This run uses the IHP SG13G2 PDK with a modified .lib file. The gates' delay, capacitance and power values were changed, so the results differ from those of the original IHP SG13G2. The other PDK files (.lef, .gds, wire RC) are unchanged.

--- src/rtl/step_translator_if.sv ---
// rtl/step_translator_if.sv - MotorPhase broadcast bus shared by the translator and the phase drivers
interface step_translator_if;
  logic [4:0] addr_bus;
  logic       I0_bus;
  logic       I1_bus;
  logic       Phase_bus;

  modport master (output addr_bus, I0_bus, I1_bus, Phase_bus);
  modport slave  (input  addr_bus, I0_bus, I1_bus, Phase_bus);
endinterface

--- src/rtl/step_translator.sv ---
// rtl/step_translator.sv - step/dir/microstep to A3988 phase-current writes for two steppers
module step_translator #(
  parameter logic [4:0] BASE_ADDR = 5'd0,
  parameter logic [4:0] IDLE_ADDR = 5'h1F,
  parameter logic [3:0] RESET_POS = 4'd2
) (
  input  logic                    clk,
  input  logic                    reset,
  input  logic [1:0]              step,
  input  logic [1:0]              dir,
  input  logic [1:0]              ms1,
  input  logic [1:0]              ms2,
  step_translator_if.master       bus,
  output logic [3:0]              pos0,
  output logic [3:0]              pos1,
  output logic                    busy
);

  typedef enum logic [2:0] {S_IDLE, S_M0A, S_M0B, S_M1A, S_M1B} state_t;

  logic [1:0] step_s1, step_s2, step_d;
  logic [1:0] dir_s1, dir_s2;
  logic [1:0] ms1_s1, ms1_s2;
  logic [1:0] ms2_s1, ms2_s2;
  logic [1:0] step_evt;

  logic [3:0] pos0_q, pos1_q;
  logic [1:0] dirty_q, dirty_clr;

  state_t     state_q, state_d;
  logic [3:0] snap_q, snap_d;
  logic [4:0] addr_q, addr_d;
  logic [1:0] lvl_q, lvl_d;
  logic       ph_q, ph_d;

  function automatic logic [3:0] next_pos(input logic [3:0] p, input logic d,
                                          input logic [1:0] ms);
    logic [3:0] inc;
    case (ms)
      2'b00:   inc = 4'd4;
      2'b01:   inc = 4'd2;
      default: inc = 4'd1;
    endcase
    return d ? p + inc : p - inc;
  endfunction

  // |cos| repeats every 8 positions; sin is cos shifted back by 4 positions.
  function automatic logic [1:0] cos_level(input logic [3:0] p);
    case (p[2:0])
      3'd0, 3'd1, 3'd7: return 2'b00;
      3'd2, 3'd6:       return 2'b01;
      3'd3, 3'd5:       return 2'b10;
      default:          return 2'b11;
    endcase
  endfunction

  function automatic logic cos_phase(input logic [3:0] p);
    return (p <= 4'd4) || (p >= 4'd12);
  endfunction

  function automatic logic sin_phase(input logic [3:0] p);
    return (p <= 4'd8);
  endfunction

  assign step_evt = step_s2 & ~step_d;

  always_ff @(posedge clk or negedge reset) begin
    if (!reset) begin
      step_s1 <= '0; step_s2 <= '0; step_d <= '0;
      dir_s1  <= '0; dir_s2  <= '0;
      ms1_s1  <= '0; ms1_s2  <= '0;
      ms2_s1  <= '0; ms2_s2  <= '0;
    end else begin
      step_s1 <= step;  step_s2 <= step_s1; step_d <= step_s2;
      dir_s1  <= dir;   dir_s2  <= dir_s1;
      ms1_s1  <= ms1;   ms1_s2  <= ms1_s1;
      ms2_s1  <= ms2;   ms2_s2  <= ms2_s1;
    end
  end

  always_ff @(posedge clk or negedge reset) begin
    if (!reset) begin
      pos0_q <= RESET_POS;
      pos1_q <= RESET_POS;
    end else begin
      if (step_evt[0]) pos0_q <= next_pos(pos0_q, dir_s2[0], {ms2_s2[0], ms1_s2[0]});
      if (step_evt[1]) pos1_q <= next_pos(pos1_q, dir_s2[1], {ms2_s2[1], ms1_s2[1]});
    end
  end

  assign dirty_clr = {state_d == S_M1A, state_d == S_M0A};

  // A step landing on the same edge as the clear keeps the flag set.
  always_ff @(posedge clk or negedge reset) begin
    if (!reset) dirty_q <= 2'b11;
    else        dirty_q <= (dirty_q & ~dirty_clr) | step_evt;
  end

  always_ff @(posedge clk or negedge reset) begin
    if (!reset) begin
      state_q <= S_IDLE;
      snap_q  <= RESET_POS;
      addr_q  <= IDLE_ADDR;
      lvl_q   <= 2'b11;
      ph_q    <= 1'b0;
    end else begin
      state_q <= state_d;
      snap_q  <= snap_d;
      addr_q  <= addr_d;
      lvl_q   <= lvl_d;
      ph_q    <= ph_d;
    end
  end

  always_comb begin
    state_d = state_q;
    case (state_q)
      S_IDLE: state_d = dirty_q[0] ? S_M0A : (dirty_q[1] ? S_M1A : S_IDLE);
      S_M0A:  state_d = S_M0B;
      S_M1A:  state_d = S_M1B;
      S_M0B:  state_d = dirty_q[1] ? S_M1A : (dirty_q[0] ? S_M0A : S_IDLE);
      S_M1B:  state_d = dirty_q[0] ? S_M0A : (dirty_q[1] ? S_M1A : S_IDLE);
      default: state_d = S_IDLE;
    endcase
  end

  // Bus registers are loaded from the upcoming state so the write appears on the entry edge.
  always_comb begin
    snap_d = snap_q;
    addr_d = IDLE_ADDR;
    lvl_d  = 2'b11;
    ph_d   = 1'b0;
    case (state_d)
      S_M0A: begin
        snap_d = pos0_q;
        addr_d = BASE_ADDR;
        lvl_d  = cos_level(pos0_q);
        ph_d   = cos_phase(pos0_q);
      end
      S_M0B: begin
        addr_d = BASE_ADDR + 5'd1;
        lvl_d  = cos_level(snap_q - 4'd4);
        ph_d   = sin_phase(snap_q);
      end
      S_M1A: begin
        snap_d = pos1_q;
        addr_d = BASE_ADDR + 5'd2;
        lvl_d  = cos_level(pos1_q);
        ph_d   = cos_phase(pos1_q);
      end
      S_M1B: begin
        addr_d = BASE_ADDR + 5'd3;
        lvl_d  = cos_level(snap_q - 4'd4);
        ph_d   = sin_phase(snap_q);
      end
      default: ;
    endcase
  end

  assign bus.addr_bus  = addr_q;
  assign bus.I1_bus    = lvl_q[1];
  assign bus.I0_bus    = lvl_q[0];
  assign bus.Phase_bus = ph_q;
  assign pos0          = pos0_q;
  assign pos1          = pos1_q;
  assign busy          = (state_q != S_IDLE);

endmodule

--- src/flat_wrapper.sv ---
// flat-port wrapper written by rule: the top's interface ports become plain ports
module step_translator_flat 
#(
  parameter logic [4:0] BASE_ADDR = 5'd0,
  parameter logic [4:0] IDLE_ADDR = 5'h1F,
  parameter logic [3:0] RESET_POS = 4'd2
)
  (clk, reset, step, dir, ms1, ms2, pos0, pos1, busy, bus_addr_bus, bus_I0_bus, bus_I1_bus, bus_Phase_bus);
  step_translator_if bus_i ();
  input  logic clk;
  input  logic reset;
  input  logic [1:0] step;
  input  logic [1:0] dir;
  input  logic [1:0] ms1;
  input  logic [1:0] ms2;
  output logic [3:0] pos0;
  output logic [3:0] pos1;
  output logic busy;
  output wire logic [$bits(bus_i.addr_bus)-1:0] bus_addr_bus;
  output wire logic [$bits(bus_i.I0_bus)-1:0] bus_I0_bus;
  output wire logic [$bits(bus_i.I1_bus)-1:0] bus_I1_bus;
  output wire logic [$bits(bus_i.Phase_bus)-1:0] bus_Phase_bus;
  assign bus_addr_bus = bus_i.addr_bus;
  assign bus_I0_bus = bus_i.I0_bus;
  assign bus_I1_bus = bus_i.I1_bus;
  assign bus_Phase_bus = bus_i.Phase_bus;
  step_translator #(.BASE_ADDR(BASE_ADDR), .IDLE_ADDR(IDLE_ADDR), .RESET_POS(RESET_POS)) u_core (.clk(clk), .reset(reset), .step(step), .dir(dir), .ms1(ms1), .ms2(ms2), .bus(bus_i), .pos0(pos0), .pos1(pos1), .busy(busy));
endmodule
--- config.mk ---
export PLATFORM = ihp-sg13g2
export DESIGN_NAME = step_translator_flat
export DESIGN_NICKNAME = d
export VERILOG_FILES = /design/src/rtl/step_translator_if.sv /design/src/rtl/step_translator.sv /design/src/flat_wrapper.sv
export SDC_FILE = /design/constraint.sdc
export NUM_CORES = 1
export LEC_CHECK = 0
export BUFFER_PORTS_ARGS = -buffer_cell sg13g2_buf_2
export CORE_MARGIN = 18
export CORE_UTILIZATION = 35
export DETAILED_ROUTE_END_ITERATION = 8
export GPL_TIMING_DRIVEN = 0
export HOLD_SLACK_MARGIN = 0.02
export LIB_FILES = /design/modified/sg13g2_stdcell_typ_1p20V_25C.lib
export PLACE_DENSITY = 0.65
export SETUP_SLACK_MARGIN = 0.5
export SYNTH_ARGS = -nofsm -noshare
export SYNTH_HDL_FRONTEND = slang
export SYNTH_SLANG_ARGS = --single-unit
export TNS_END_PERCENT = 1
--- constraint.sdc ---
create_clock -name clk -period 0.9 [get_ports clk]
set_clock_uncertainty 0.1 [all_clocks]
set_input_delay 0.045 -clock clk [delete_from_list [all_inputs] [get_ports clk]]
set_output_delay 0.045 -clock clk [all_outputs]
set_load 0.005 [all_outputs]
--- ihp-sg13g2_excerpts/config.mk ---
# Excerpt of ihp-sg13g2/config.mk
# A value set with ?= is a default, which the design's own settings replace.
export DONT_USE_CELLS += \
sg13g2_lgcp_1 \
sg13g2_sighold \
sg13g2_slgcp_1 \
sg13g2_dfrbp_2
export MIN_ROUTING_LAYER    ?= Metal2
export MAX_ROUTING_LAYER    ?= Metal5
--- ihp-sg13g2_excerpts/tech.lef ---
# Excerpt of ihp-sg13g2/lef/sg13g2_tech.lef
LAYER Metal2
  TYPE ROUTING ;
  DIRECTION VERTICAL ;
  PITCH 0.48 ;
  WIDTH 0.20 ;
END Metal2
LAYER Metal3
  TYPE ROUTING ;
  DIRECTION HORIZONTAL ;
  PITCH 0.42 ;
  WIDTH 0.20 ;
END Metal3
LAYER Metal4
  TYPE ROUTING ;
  DIRECTION VERTICAL ;
  PITCH 0.48 ;
  WIDTH 0.20 ;
END Metal4
LAYER Metal5
  TYPE ROUTING ;
  DIRECTION HORIZONTAL ;
  PITCH 0.42 ;
  WIDTH 0.20 ;
END Metal5
# Excerpt of ihp-sg13g2/lef/sg13g2_stdcell.lef
SITE CoreSite
  CLASS CORE ;
  SIZE 0.48 BY 3.78 ;
END CoreSite
--- ihp-sg13g2_excerpts/setRC.tcl ---
# Excerpt of ihp-sg13g2/setRC.tcl
# kohm/um and pF/um, for estimates until the routed wires are extracted.
set_layer_rc -layer Metal2 -resistance 2.53519E-03 -capacitance 1.69121E-04
set_layer_rc -layer Metal3 -resistance 1.54329E-03 -capacitance 1.82832E-04
set_layer_rc -layer Metal4 -resistance 6.31424E-04 -capacitance 1.66454E-04
set_layer_rc -layer Metal5 -resistance 6.84051E-04 -capacitance 8.57431E-05
set_wire_rc -signal -resistance 2.07259E-03 -capacitance 1.73072E-04
set_wire_rc -clock -resistance 2.48603E-03 -capacitance 1.44812E-04
--- ihp-sg13g2_excerpts/modified/cells.lib ---
/* modified .lib: these are not the original PDK's values */
/* Excerpt of the modified library that the flow read. It holds, for a selection of cell families,
   the type with the most instances after synthesis. It also covers part of the worst setup path
   after synthesis. Delay tables are given for some arcs of that path, cut to the rows and columns
   near its slews and loads. Of an arc's conditions, only those that set its delay on the path are
   kept. The other tables are samples, cut to their first index points. Everything else is left out.
   */
/* /design/modified/sg13g2_stdcell_typ_1p20V_25C.lib (modified) */
library (sg13g2_stdcell_typ_1p20V_25C) {
  delay_model : table_lookup;
  capacitive_load_unit (1,pf);
  leakage_power_unit : "1pW";
  time_unit : "1ns";
  voltage_unit : "1V";
  nom_voltage : 1.2;
  power_lut_template (POWER_7x7ds1) {
    variable_1 : input_transition_time;
    variable_2 : total_output_net_capacitance;
  }
  lu_table_template (TIMING_DELAY_7x7ds1) {
    variable_1 : input_net_transition;
    variable_2 : total_output_net_capacitance;
  }
  power_lut_template (passive_POWER_7x1ds1) {
    variable_1 : input_transition_time;
  }
  cell (sg13g2_a21oi_1) {
    area : 9.072;
    cell_leakage_power : 182.018;
    pin (Y) {
      direction : "output";
      function : "!((A1*A2)+B1)";
    }
    pin (A1) {
      direction : "input";
      capacitance : 0.00385782;
    }
    pin (A2) {
      direction : "input";
      capacitance : 0.00390335;
    }
    pin (B1) {
      direction : "input";
      capacitance : 0.00368421;
    }
  }
  cell (sg13g2_a21oi_2) {
    area : 14.5152;
    pin (Y) {
      direction : "output";
      function : "!((A1*A2)+B1)";
      timing () {
        related_pin : "B1";
        timing_sense : negative_unate;
        timing_type : combinational;
        when : "(A1 * !A2)";
        cell_rise (TIMING_DELAY_7x7ds1) {
          index_1 ("0.0186, 0.0966, 0.174");
          index_2 ("0.001, 0.0468");
          values ( \
            "0.0329633, 0.145302", \
            "0.0541645, 0.174196", \
            "0.0665585, 0.201995" \
          );
        }
      }
    }
    pin (A1) {
      direction : "input";
      capacitance : 0.00744069;
    }
    pin (A2) {
      direction : "input";
      capacitance : 0.00778276;
    }
    pin (B1) {
      direction : "input";
      capacitance : 0.00721934;
    }
  }
  cell (sg13g2_and3_1) {
    area : 12.7008;
    cell_leakage_power : 278.658;
    pin (X) {
      direction : "output";
      function : "(A*B*C)";
      timing () {
        related_pin : "A";
        timing_sense : positive_unate;
        timing_type : combinational;
        cell_rise (TIMING_DELAY_7x7ds1) {
          index_1 ("0.0186, 0.0966, 0.174");
          index_2 ("0.001, 0.0234, 0.039");
          values ( \
            "0.0467482, 0.0860642, 0.108925", \
            "0.063284, 0.102865, 0.125876", \
            "0.0753215, 0.115701, 0.138723" \
          );
        }
      }
    }
    pin (A) {
      direction : "input";
      capacitance : 0.00334715;
    }
    pin (B) {
      direction : "input";
      capacitance : 0.00331902;
    }
    pin (C) {
      direction : "input";
      capacitance : 0.00332967;
    }
  }
  cell (sg13g2_buf_1) {
    area : 7.2576;
    cell_leakage_power : 137.896;
    pin (X) {
      direction : "output";
      function : "A";
      timing () {
        related_pin : "A";
        timing_sense : positive_unate;
        timing_type : combinational;
        cell_rise (TIMING_DELAY_7x7ds1) {
          index_1 ("0.0186, 0.0966");
          index_2 ("0.001, 0.0234");
          values ( \
            "0.0258445, 0.0599638", \
            "0.0431466, 0.0775986" \
          );
        }
      }
    }
    pin (A) {
      direction : "input";
      capacitance : 0.00314611;
    }
  }
  cell (sg13g2_dfrbpq_1) {
    area : 48.9888;
    cell_leakage_power : 1000.61;
    pin (Q) {
      direction : "output";
      function : "IQ";
      timing () {
        related_pin : "CLK";
        timing_sense : non_unate;
        timing_type : rising_edge;
        cell_fall (TIMING_DELAY_7x7ds1) {
          index_1 ("0.0186, 0.0966");
          index_2 ("0.001, 0.0234, 0.039, 0.0648");
          values ( \
            "0.0941138, 0.127562, 0.148676, 0.183524", \
            "0.117055, 0.15058, 0.171778, 0.206608" \
          );
        }
      }
    }
    pin (CLK) {
      direction : "input";
      capacitance : 0.00329592;
      internal_power () {
        rise_power (passive_POWER_7x1ds1) {
          index_1 ("0.0186, 0.0966");
          values ( \
            "0.0132562, 0.0127926" \
          );
        }
      }
    }
    pin (D) {
      direction : "input";
      capacitance : 0.00168935;
    }
    pin (RESET_B) {
      direction : "input";
      capacitance : 0.00605313;
    }
    ff (IQ,IQN) {
      clear : "RESET_B'";
      clocked_on : "CLK";
      next_state : "D";
    }
  }
  cell (sg13g2_inv_1) {
    area : 5.4432;
    cell_leakage_power : 88.8345;
    pin (Y) {
      direction : "output";
      function : "!(A)";
      timing () {
        related_pin : "A";
        timing_sense : negative_unate;
        timing_type : combinational;
        cell_rise (TIMING_DELAY_7x7ds1) {
          index_1 ("0.0186, 0.0966, 0.174");
          index_2 ("0.001, 0.0234, 0.039");
          values ( \
            "0.0133671, 0.055183, 0.0832891", \
            "0.0258917, 0.0827964, 0.112022", \
            "0.0321485, 0.10467, 0.137304" \
          );
        }
      }
    }
    pin (A) {
      direction : "input";
      capacitance : 0.00329757;
    }
  }
  cell (sg13g2_mux2_1) {
    area : 18.144;
    pin (X) {
      direction : "output";
      function : "(!S*A0)+(S*A1)";
      timing () {
        related_pin : "A1";
        timing_sense : positive_unate;
        timing_type : combinational;
        cell_fall (TIMING_DELAY_7x7ds1) {
          index_1 ("0.0186, 0.0966");
          index_2 ("0.001, 0.0234");
          values ( \
            "0.0543164, 0.0961901", \
            "0.072058, 0.114485" \
          );
        }
      }
    }
    pin (A0) {
      direction : "input";
      capacitance : 0.00394838;
    }
    pin (A1) {
      direction : "input";
      capacitance : 0.00409615;
    }
    pin (S) {
      direction : "input";
      capacitance : 0.00717144;
    }
  }
  cell (sg13g2_mux2_2) {
    area : 19.9584;
    cell_leakage_power : 621.677;
    pin (X) {
      direction : "output";
      function : "(!S*A0)+(S*A1)";
      timing () {
        related_pin : "S";
        timing_sense : negative_unate;
        timing_type : combinational;
        when : "(A0 * !A1)";
        cell_fall (TIMING_DELAY_7x7ds1) {
          index_1 ("0.0966, 0.174");
          index_2 ("0.001, 0.0468");
          values ( \
            "0.108258, 0.152411", \
            "0.120189, 0.164235" \
          );
        }
      }
    }
    pin (A0) {
      direction : "input";
      capacitance : 0.00393635;
    }
    pin (A1) {
      direction : "input";
      capacitance : 0.00408288;
    }
    pin (S) {
      direction : "input";
      capacitance : 0.0071599;
    }
  }
  cell (sg13g2_nand2b_1) {
    area : 9.072;
    cell_leakage_power : 208.361;
    pin (Y) {
      direction : "output";
      function : "!(!A_N*B)";
      timing () {
        related_pin : "A_N";
        timing_sense : positive_unate;
        timing_type : combinational;
        cell_rise (TIMING_DELAY_7x7ds1) {
          index_1 ("0.0186, 0.0966, 0.174");
          index_2 ("0.001, 0.0234, 0.039");
          values ( \
            "0.0416719, 0.0940504, 0.128867", \
            "0.0683529, 0.121188, 0.156154", \
            "0.08518, 0.138498, 0.17341" \
          );
        }
      }
    }
    pin (A_N) {
      direction : "input";
      capacitance : 0.00325116;
    }
    pin (B) {
      direction : "input";
      capacitance : 0.00438679;
    }
  }
  cell (sg13g2_nor2b_1) {
    area : 9.072;
    cell_leakage_power : 259.213;
    pin (Y) {
      direction : "output";
      function : "!(A+!B_N)";
      timing () {
        related_pin : "A";
        timing_sense : negative_unate;
        timing_type : combinational;
        cell_rise (TIMING_DELAY_7x7ds1) {
          index_1 ("0.0186, 0.0966, 0.174");
          index_2 ("0.001, 0.0234");
          values ( \
            "0.0201335, 0.0958102", \
            "0.0332048, 0.115915", \
            "0.0402513, 0.134977" \
          );
        }
      }
      internal_power () {
        related_pin : "B_N";
        rise_power (POWER_7x7ds1) {
          index_1 ("0.0186, 0.0966, 0.174");
          index_2 ("0.001, 0.0234");
          values ( \
            "0.00790217, 0.00820509", \
            "0.00772173, 0.00810947", \
            "0.00766133, 0.00801747" \
          );
        }
      }
    }
    pin (A) {
      direction : "input";
      capacitance : 0.00315736;
    }
    pin (B_N) {
      direction : "input";
      capacitance : 0.0024472;
    }
  }
  cell (sg13g2_o21ai_1) {
    area : 9.072;
    cell_leakage_power : 168.431;
    pin (Y) {
      direction : "output";
      function : "!((A1+A2)*B1)";
      timing () {
        related_pin : "A1";
        timing_sense : negative_unate;
        timing_type : combinational;
        cell_rise (TIMING_DELAY_7x7ds1) {
          index_1 ("0.0186, 0.0966, 0.174");
          index_2 ("0.001, 0.0234, 0.039");
          values ( \
            "0.0641678, 0.214682, 0.317745", \
            "0.0915344, 0.245791, 0.349125", \
            "0.109329, 0.272414, 0.376127" \
          );
        }
      }
    }
    pin (A1) {
      direction : "input";
      capacitance : 0.0043493;
    }
    pin (A2) {
      direction : "input";
      capacitance : 0.00430937;
    }
    pin (B1) {
      direction : "input";
      capacitance : 0.00414042;
    }
  }
  cell (sg13g2_or2_1) {
    area : 9.072;
    cell_leakage_power : 213.705;
    pin (X) {
      direction : "output";
      function : "(A+B)";
      timing () {
        related_pin : "A";
        timing_sense : positive_unate;
        timing_type : combinational;
        cell_fall (TIMING_DELAY_7x7ds1) {
          index_1 ("0.0186, 0.0966");
          index_2 ("0.001, 0.0234");
          values ( \
            "0.0871646, 0.147933", \
            "0.114763, 0.176305" \
          );
        }
      }
    }
    pin (A) {
      direction : "input";
      capacitance : 0.0025675;
    }
    pin (B) {
      direction : "input";
      capacitance : 0.002389;
    }
  }
  cell (sg13g2_xnor2_1) {
    area : 14.5152;
    cell_leakage_power : 272.674;
    pin (Y) {
      direction : "output";
      function : "!(A^B)";
      timing () {
        related_pin : "A";
        timing_sense : non_unate;
        timing_type : combinational;
        cell_rise (TIMING_DELAY_7x7ds1) {
          index_1 ("0.0186, 0.0966");
          index_2 ("0.001, 0.0234");
          values ( \
            "0.0462367, 0.158453", \
            "0.0696471, 0.185796" \
          );
        }
      }
      internal_power () {
        related_pin : "B";
        rise_power (POWER_7x7ds1) {
          index_1 ("0.0186, 0.0966, 0.174");
          index_2 ("0.001, 0.0234");
          values ( \
            "0.0117729, 0.011724", \
            "0.0112739, 0.0115072", \
            "0.0112821, 0.0115278" \
          );
        }
      }
    }
    pin (A) {
      direction : "input";
      capacitance : 0.00730833;
    }
    pin (B) {
      direction : "input";
      capacitance : 0.0066148;
    }
  }
}
(results with the modified .lib)
### Word level (Yosys, flattened, before mapping)

Cells that the tools add are included.

| word-level totals | value |
|---|---|
| RAM bits | 0 |
| bits in latches | 0 |
| bits in read-only memories | 0 |
| register bits after elaboration | 43 |
| memories | 0 |
| bits of input ports | 10 |
| output and inout port bits | 17 |

| operators by class | value |
|---|---|
| reductions and logical operators | 21 |
| multiply operators | 0 |
| bitwise logic cells | 5 |
| shifts and indexed selects | 0 |
| mux-type cells | 18 |
| div/mod/pow operators | 0 |
| eq/ne operators | 28 |
| $lt $le $gt $ge | 5 |
| add/subtract/negate cells | 5 |

Operators with widths:

| operator | count |
|---|---|
| == test 3 bit, second input constant | 11 |
| == test 3 x 2 -> 1 bit, second input constant | 10 |
| case mux 2 bit (3 select lines) | 4 |
| case mux 5 bit (4 select lines) | 1 |
| 2-to-1 mux 4 bit | 4 |
| OR reduction 2 bit | 8 |
| == test 3 x 1 -> 1 bit, second input constant | 5 |
| zero test 3 bit | 4 |
| case mux 3 bit (2 select lines) | 2 |
| case mux 3 bit (4 select lines) | 1 |
| OR reduction 3 bit | 3 |
| adder 4 bit | 2 |
| greater-or-equal comparator 4 bit, second input constant | 2 |
| <= comparator 4 x 3 -> 1 bit, second input constant | 2 |
| case mux 4 bit (2 select lines) | 1 |
| subtractor 4 bit | 2 |
| 2-to-1 mux 3 bit | 2 |
| AND 2 bit | 2 |
| == test 2 x 1 -> 1 bit, second input constant | 2 |
| <= comparator 4 bit, second input constant | 1 |
| zero test 2 bit | 2 |
| NOT 2 bit | 2 |
| case mux 1 bit (3 select lines) | 1 |
| nonzero test 3 bit | 1 |
| other kinds (6) | 7 |

### Longest topological paths before layout

| logic depth | value |
|---|---|
| depth in word-level cells | 7 |
| depth in mapped cells | 4 |

### Worst setup path after synthesis

No wires, ideal clock.

| timing | value |
|---|---|
| kind | reg2reg |
| start point | register u_core.state_q[0] |
| end point | register u_core.snap_q[0] |
| clock period less this slack | 0.749 ns |
| buffers on the path | 0 |
| data arrival time | 0.578 ns |
| cell stages (with the launch flop) | 5 |
| path slack | 0.151 ns |
| cells stage by stage | dfrbpq_1 -> or2_1 -> a21oi_2 -> mux2_2 -> mux2_1 |

| between the ends | value |
|---|---|
| longest elaborated chain between the ends | 5 |

RTL lines:

| element | line | source |
|---|---|---|
| from (decl) | step_translator.sv:30 | `state_t state_q, state_d;` |
| from (signal assigned) | step_translator.sv:107 | `state_q <= state_d;` |
| == test 3 bit or zero test 3 bit (tied branches) | step_translator.sv:117 | `case (state_q)` |
| OR reduction 2 bit (no line) | n/a |  |
| case mux 3 bit (4 select lines) (*) | step_translator.sv:117 |  |
| == test 3 x 2 -> 1 bit or == test 3 x 1 -> 1 bit (tied branches) | step_translator.sv:133 | `case (state_d)` |
| case mux 4 bit (2 select lines) or nonzero test 2 bit (tied branches) | n/a |  |
| to (signal assigned) | step_translator.sv:108 | `snap_q <= snap_d;` |
| to (decl) | step_translator.sv:31 | `logic [3:0] snap_q, snap_d;` |

Every way passes the cells marked *; elsewhere a longest branch is shown, timed or not.
A chain may end at the register's enable or synchronous reset.

### Final worst setup path

| timing | value |
|---|---|
| start point | register u_core.state_q[1] |
| end point | register u_core.lvl_q[0] |

| between the ends | value |
|---|---|
| longest elaborated chain between the ends | 6 |

RTL lines:

| element | line | source |
|---|---|---|
| == test 3 bit or zero test 3 bit (tied branches) | step_translator.sv:117 |  |
| OR reduction 2 bit (no line) | n/a |  |
| case mux 3 bit (4 select lines) (*) | step_translator.sv:117 |  |
| == test 3 x 2 -> 1 bit or == test 3 bit (tied branches) | n/a |  |
| OR reduction 2 bit (no line) | n/a |  |
| case mux 2 bit (3 select lines) (*) | step_translator.sv:133 |  |
| to (signal assigned) | step_translator.sv:110 | `lvl_q <= lvl_d;` |
| to (decl) | step_translator.sv:33 | `logic [1:0] lvl_q, lvl_d;` |

Marks and branches as above.

### The excerpt's cells in the synthesized netlist

Cells by type:

| cell type | count | area (um^2) |
|---|---|---|
| dfrbpq_1 | 41 | 2008.5 |
| inv_1 | 12 | 65.3 |
| nor2b_1 | 11 | 99.8 |
| xnor2_1 | 10 | 145.2 |
| a21oi_1 | 9 | 81.6 |
| nand2b_1 | 9 | 81.6 |
| o21ai_1 | 9 | 81.6 |
| mux2_2 | 4 | 79.8 |
| mux2_1 | 4 | 72.6 |
| and3_1 | 4 | 50.8 |
| a21oi_2 | 3 | 43.5 |
| or2_1 | 3 | 27.2 |
| buf_1 | 3 | 21.8 |
| other types (10) | 34 | 321.0 |
| all cells | 156 | 3180.5 |

### Slew, load and delay along the worst setup path after synthesis

No wires, ideal clock.

| start of the path | value |
|---|---|
| kind | reg2reg |
| clock arrival at the launching flip-flop | 0.0000 ns |

Arc by arc:

| cell type | timing arc | edges | input slew (ns) | fanout | load capacitance (pF) | cell delay (ns) |
|---|---|---|---|---|---|---|
| dfrbpq_1 | CLK to Q | rise to fall | 0.0000 | 8 | 0.0268 | 0.1266 |
| or2_1 | A to X | fall to fall | 0.0541 | 2 | 0.0106 | 0.1259 |
| a21oi_2 | B1 to Y | fall to rise | 0.0471 | 8 | 0.0433 | 0.1470 |
| mux2_2 | S to X | rise to fall | 0.1666 | 1 | 0.0040 | 0.1220 |
| mux2_1 | A1 to X | fall to fall | 0.0219 | 1 | 0.0017 | 0.0564 |

| end of the path | value |
|---|---|
| data arrival time | 0.5779 ns |
| data required time | 0.7287 ns |
| path slack | 0.1508 ns |

(results with the modified .lib)
==> impl_metrics.tcl <==
set metrics [dict create \
    outcome "finished, violations left" \
    failed_checks "negative hold slack" \
    antenna_found_initial 0 \
    viasPerCell 5.52 \
    cts_hold_buf 8 \
    switching_share_pct 22.4 \
    cp.required_ps 850 \
    start_kind "flip-flop" \
    crit_fanout 5 \
    cts_sinks 41 \
    drc_errors 0 \
    yosys_register_bits 41 \
    die_y_um 131 \
    path_class "flip-flop to flip-flop" \
    fmax_mhz 1380 \
    fin_hold_ws_ps -3.69 \
    drive_gt1_share_pct 26.4 \
    die_w_um 131 \
    grt_pass1_wl_um 8290 \
    h-tree-depth 3 \
    num-nets-final 236 \
    cts_root_buf "buf_4" \
    mostFrequentLayoutCells "37 x buf_2, 37 x dfrbpq_1, 21 x buf_1" \
    final_core_util_pct 45.7 \
    synth.largest_area_cell "dfrbpq_1" \
    powerDensity_mw_per_mm2 2090 \
    io_buffers 26 \
    layoutNonFillerInstCount 231 \
    well_tap_count 0 \
    combPwrFrac_pct 34.1 \
    drt.antenna.violating_nets 0 \
    hpwlAfterDp_um 3350 \
    clk_pin_slew_worst_paths_ps 20 \
    drv_slew 0 \
    crit_arrival_ps 670 \
    tns_ps 0 \
    synth_top_area_share_pct 63.2 \
    p_leak_nw 462 \
    finalCritPeriodShare_pct 80.7 \
    gp_congestion 0.478 \
    core_mm2 0.00862 \
    clk_path_buf_depth 2 \
    netlist_instances 156 \
    syn_to_final_growth_pct 24.0 \
    syn_nets 166 \
    setup_viol 0 \
    ys_warn_count 1 \
    rows 24 \
    grt_max_degree 9 \
    placed_cells 192 \
    synth_cell_types 23 \
    io-pin-count 27 \
    drtIter0Drc 59 \
    n_antenna_cell 0 \
    cts_tree "built" \
    drv_fanout 0 \
    synthTopCellsByArea "dfrbpq_1 63%, xnor2_1 4.6%, nor2b_1 3.1%" \
    grt_util_all_layers_pct 4.39 \
    dieArea_mm2 0.0172 \
    p_switching_w 0.00185 \
    power.share.clock_pct 15.2 \
    drtPass1Iterations 4 \
    routed_wl_um 4930 \
    fill_cells 509 \
    irDropWorstVdd_mv 12.7 \
    vias 1274 \
    grt_setup_unrepaired "true" \
    end_kind "flip-flop" \
    seqPwrFrac_pct 50.8 \
    tightest_slew_ps 171 \
    wl_per_cell_um 21.4 \
    grt_pass1_vias 1334 \
    grt-ovfl-total 0 \
    cap_violations 0 \
    numCtsBuffers 9 \
    hold_path_class "primary input to async pin" \
    clk_latency_ps 120 \
    start_util_pct 36.9 \
    ys_seq_area_share_pct 63.2 \
    synthesis.area_mm2 0.00318 \
    slew_headroom_pct 93.2 \
    avgSynthCellArea_um2 20.4 \
    p_int_w 0.00639 \
    hold_viol_final 1 \
    period_needed_ps 727 \
]
worst paths after layout:
path,start,endpoint,slack [ps],cells past startpoint
setup / recovery,u_core.state_q[1],u_core.lvl_q[0],170,5
hold / removal,reset,u_core.state_q[2],-4,2
setup reg to reg,u_core.state_q[1],u_core.lvl_q[0],170,5
hold reg to reg,u_core.dir_s1[0],u_core.dir_s2[0],10,0
max in group asynchronous,reset,u_core.step_s1[0],360,5
min in group clk,u_core.dir_s1[0],u_core.dir_s2[0],10,0
registers in the layout (all words and copies together) (netlist names), 3 cells and up:
register / count
u_core.pos1: 4
u_core.state_q: 3
u_core.bus.addr_bus: 3
u_core.pos0: 4
u_core.snap_q: 4
power by group through the flow:
| stage | clock network [W] | registers (W) | logic (W) |
|---|---|---|---|
| finish | 0.00125 | 0.00418 | 0.00281 |
| global route | 0.00135 | 0.00425 | 0.00304 |
| CTS | 0.00128 | 0.00418 | 0.00274 |
| detailed placement | 0 | 0.00423 | 0.00242 |
| global placement | 0 | 0.00433 | 0.00224 |
| floorplan | 0 | 0.00423 | 0.00165 |
cells in the mapped netlist:
library cell / instances
xnor2_1: 10
or2_1: 3
a22oi_1: 3
inv_1: 12
mux2_2: 4
or3_2: 1
and2_1: 1
nor2b_1: 11
nand3_1: 2
nor2_1: 11
nor4_1: 1
a21oi_1: 9
a21o_1: 1
dfrbpq_1: 41
mux2_1: 4
buf_1: 3
nand3b_1: 1
and3_1: 4
nand2_1: 8
a21oi_2: 3
a221oi_1: 5
nand2b_1: 9
o21ai_1: 9
per-layer routing:
metal   wire [um]  GRT usage, %
Metal5          0             0
Metal2       2610          11.1
Metal3       2180          6.97
Metal4        139             0
final cells by class:
class                   instances  area (um2)  share of cell area, %
repair buffers                 59         561                   14.2
multi-input cells             100        1100                   27.8
clock buffers                  13         167                   4.23
inverters                      12        67.1                   1.70
clock inverters                 3        16.3                  0.414
flip-flops and latches         41        2020                   51.1
plain buffers                   3        21.8                  0.552
cells by family (layout without fill, tap and decap cells):
kind of cell	Yosys count	count (layout)	share of synthesized area, %
simple gates	52	52	14.5
flops	41	41	63.2
compound gates	30	30	10.2
buf+inv	15	90	2.74
xor+xnor	10	10	4.56
mux	8	8	4.79
worst max-delay path, stage by stage, from the launching register on:
cell and delay [ps]:
dfrbpq_2 120, buf_1 30, o21ai_1 100, o21ai_1 120, a221oi_1 120, nor2b_1 70
metrics by stage:
| stage | area [um2] | setup slack, ps | hold WS [ps] | total power [W] |
|---|---|---|---|---|
| finish | 3940 | 173 | -3.69 | 0.00824 |
| floorplan | 3190 | 173 | -35.3 | 0.00588 |
| global placement | 3420 | 99.4 | -5.58 | 0.00657 |
| detailed placement | 3490 | 96.7 | -5.25 | 0.00665 |
| CTS | 3910 | 202 | -4.39 | 0.00820 |
| global route | 3940 | 130 | -5.03 | 0.00865 |
timing repair:
action	4_1_cts	5_1_grt
gates resized for setup	3	5
setup buffers	13	2
hold endpoints to repair	16	6
pin swaps	4	3
endpoints found under the setup margin	62	62
gates cloned	0	0
Note: power is estimated with default switching activity, not from simulation.
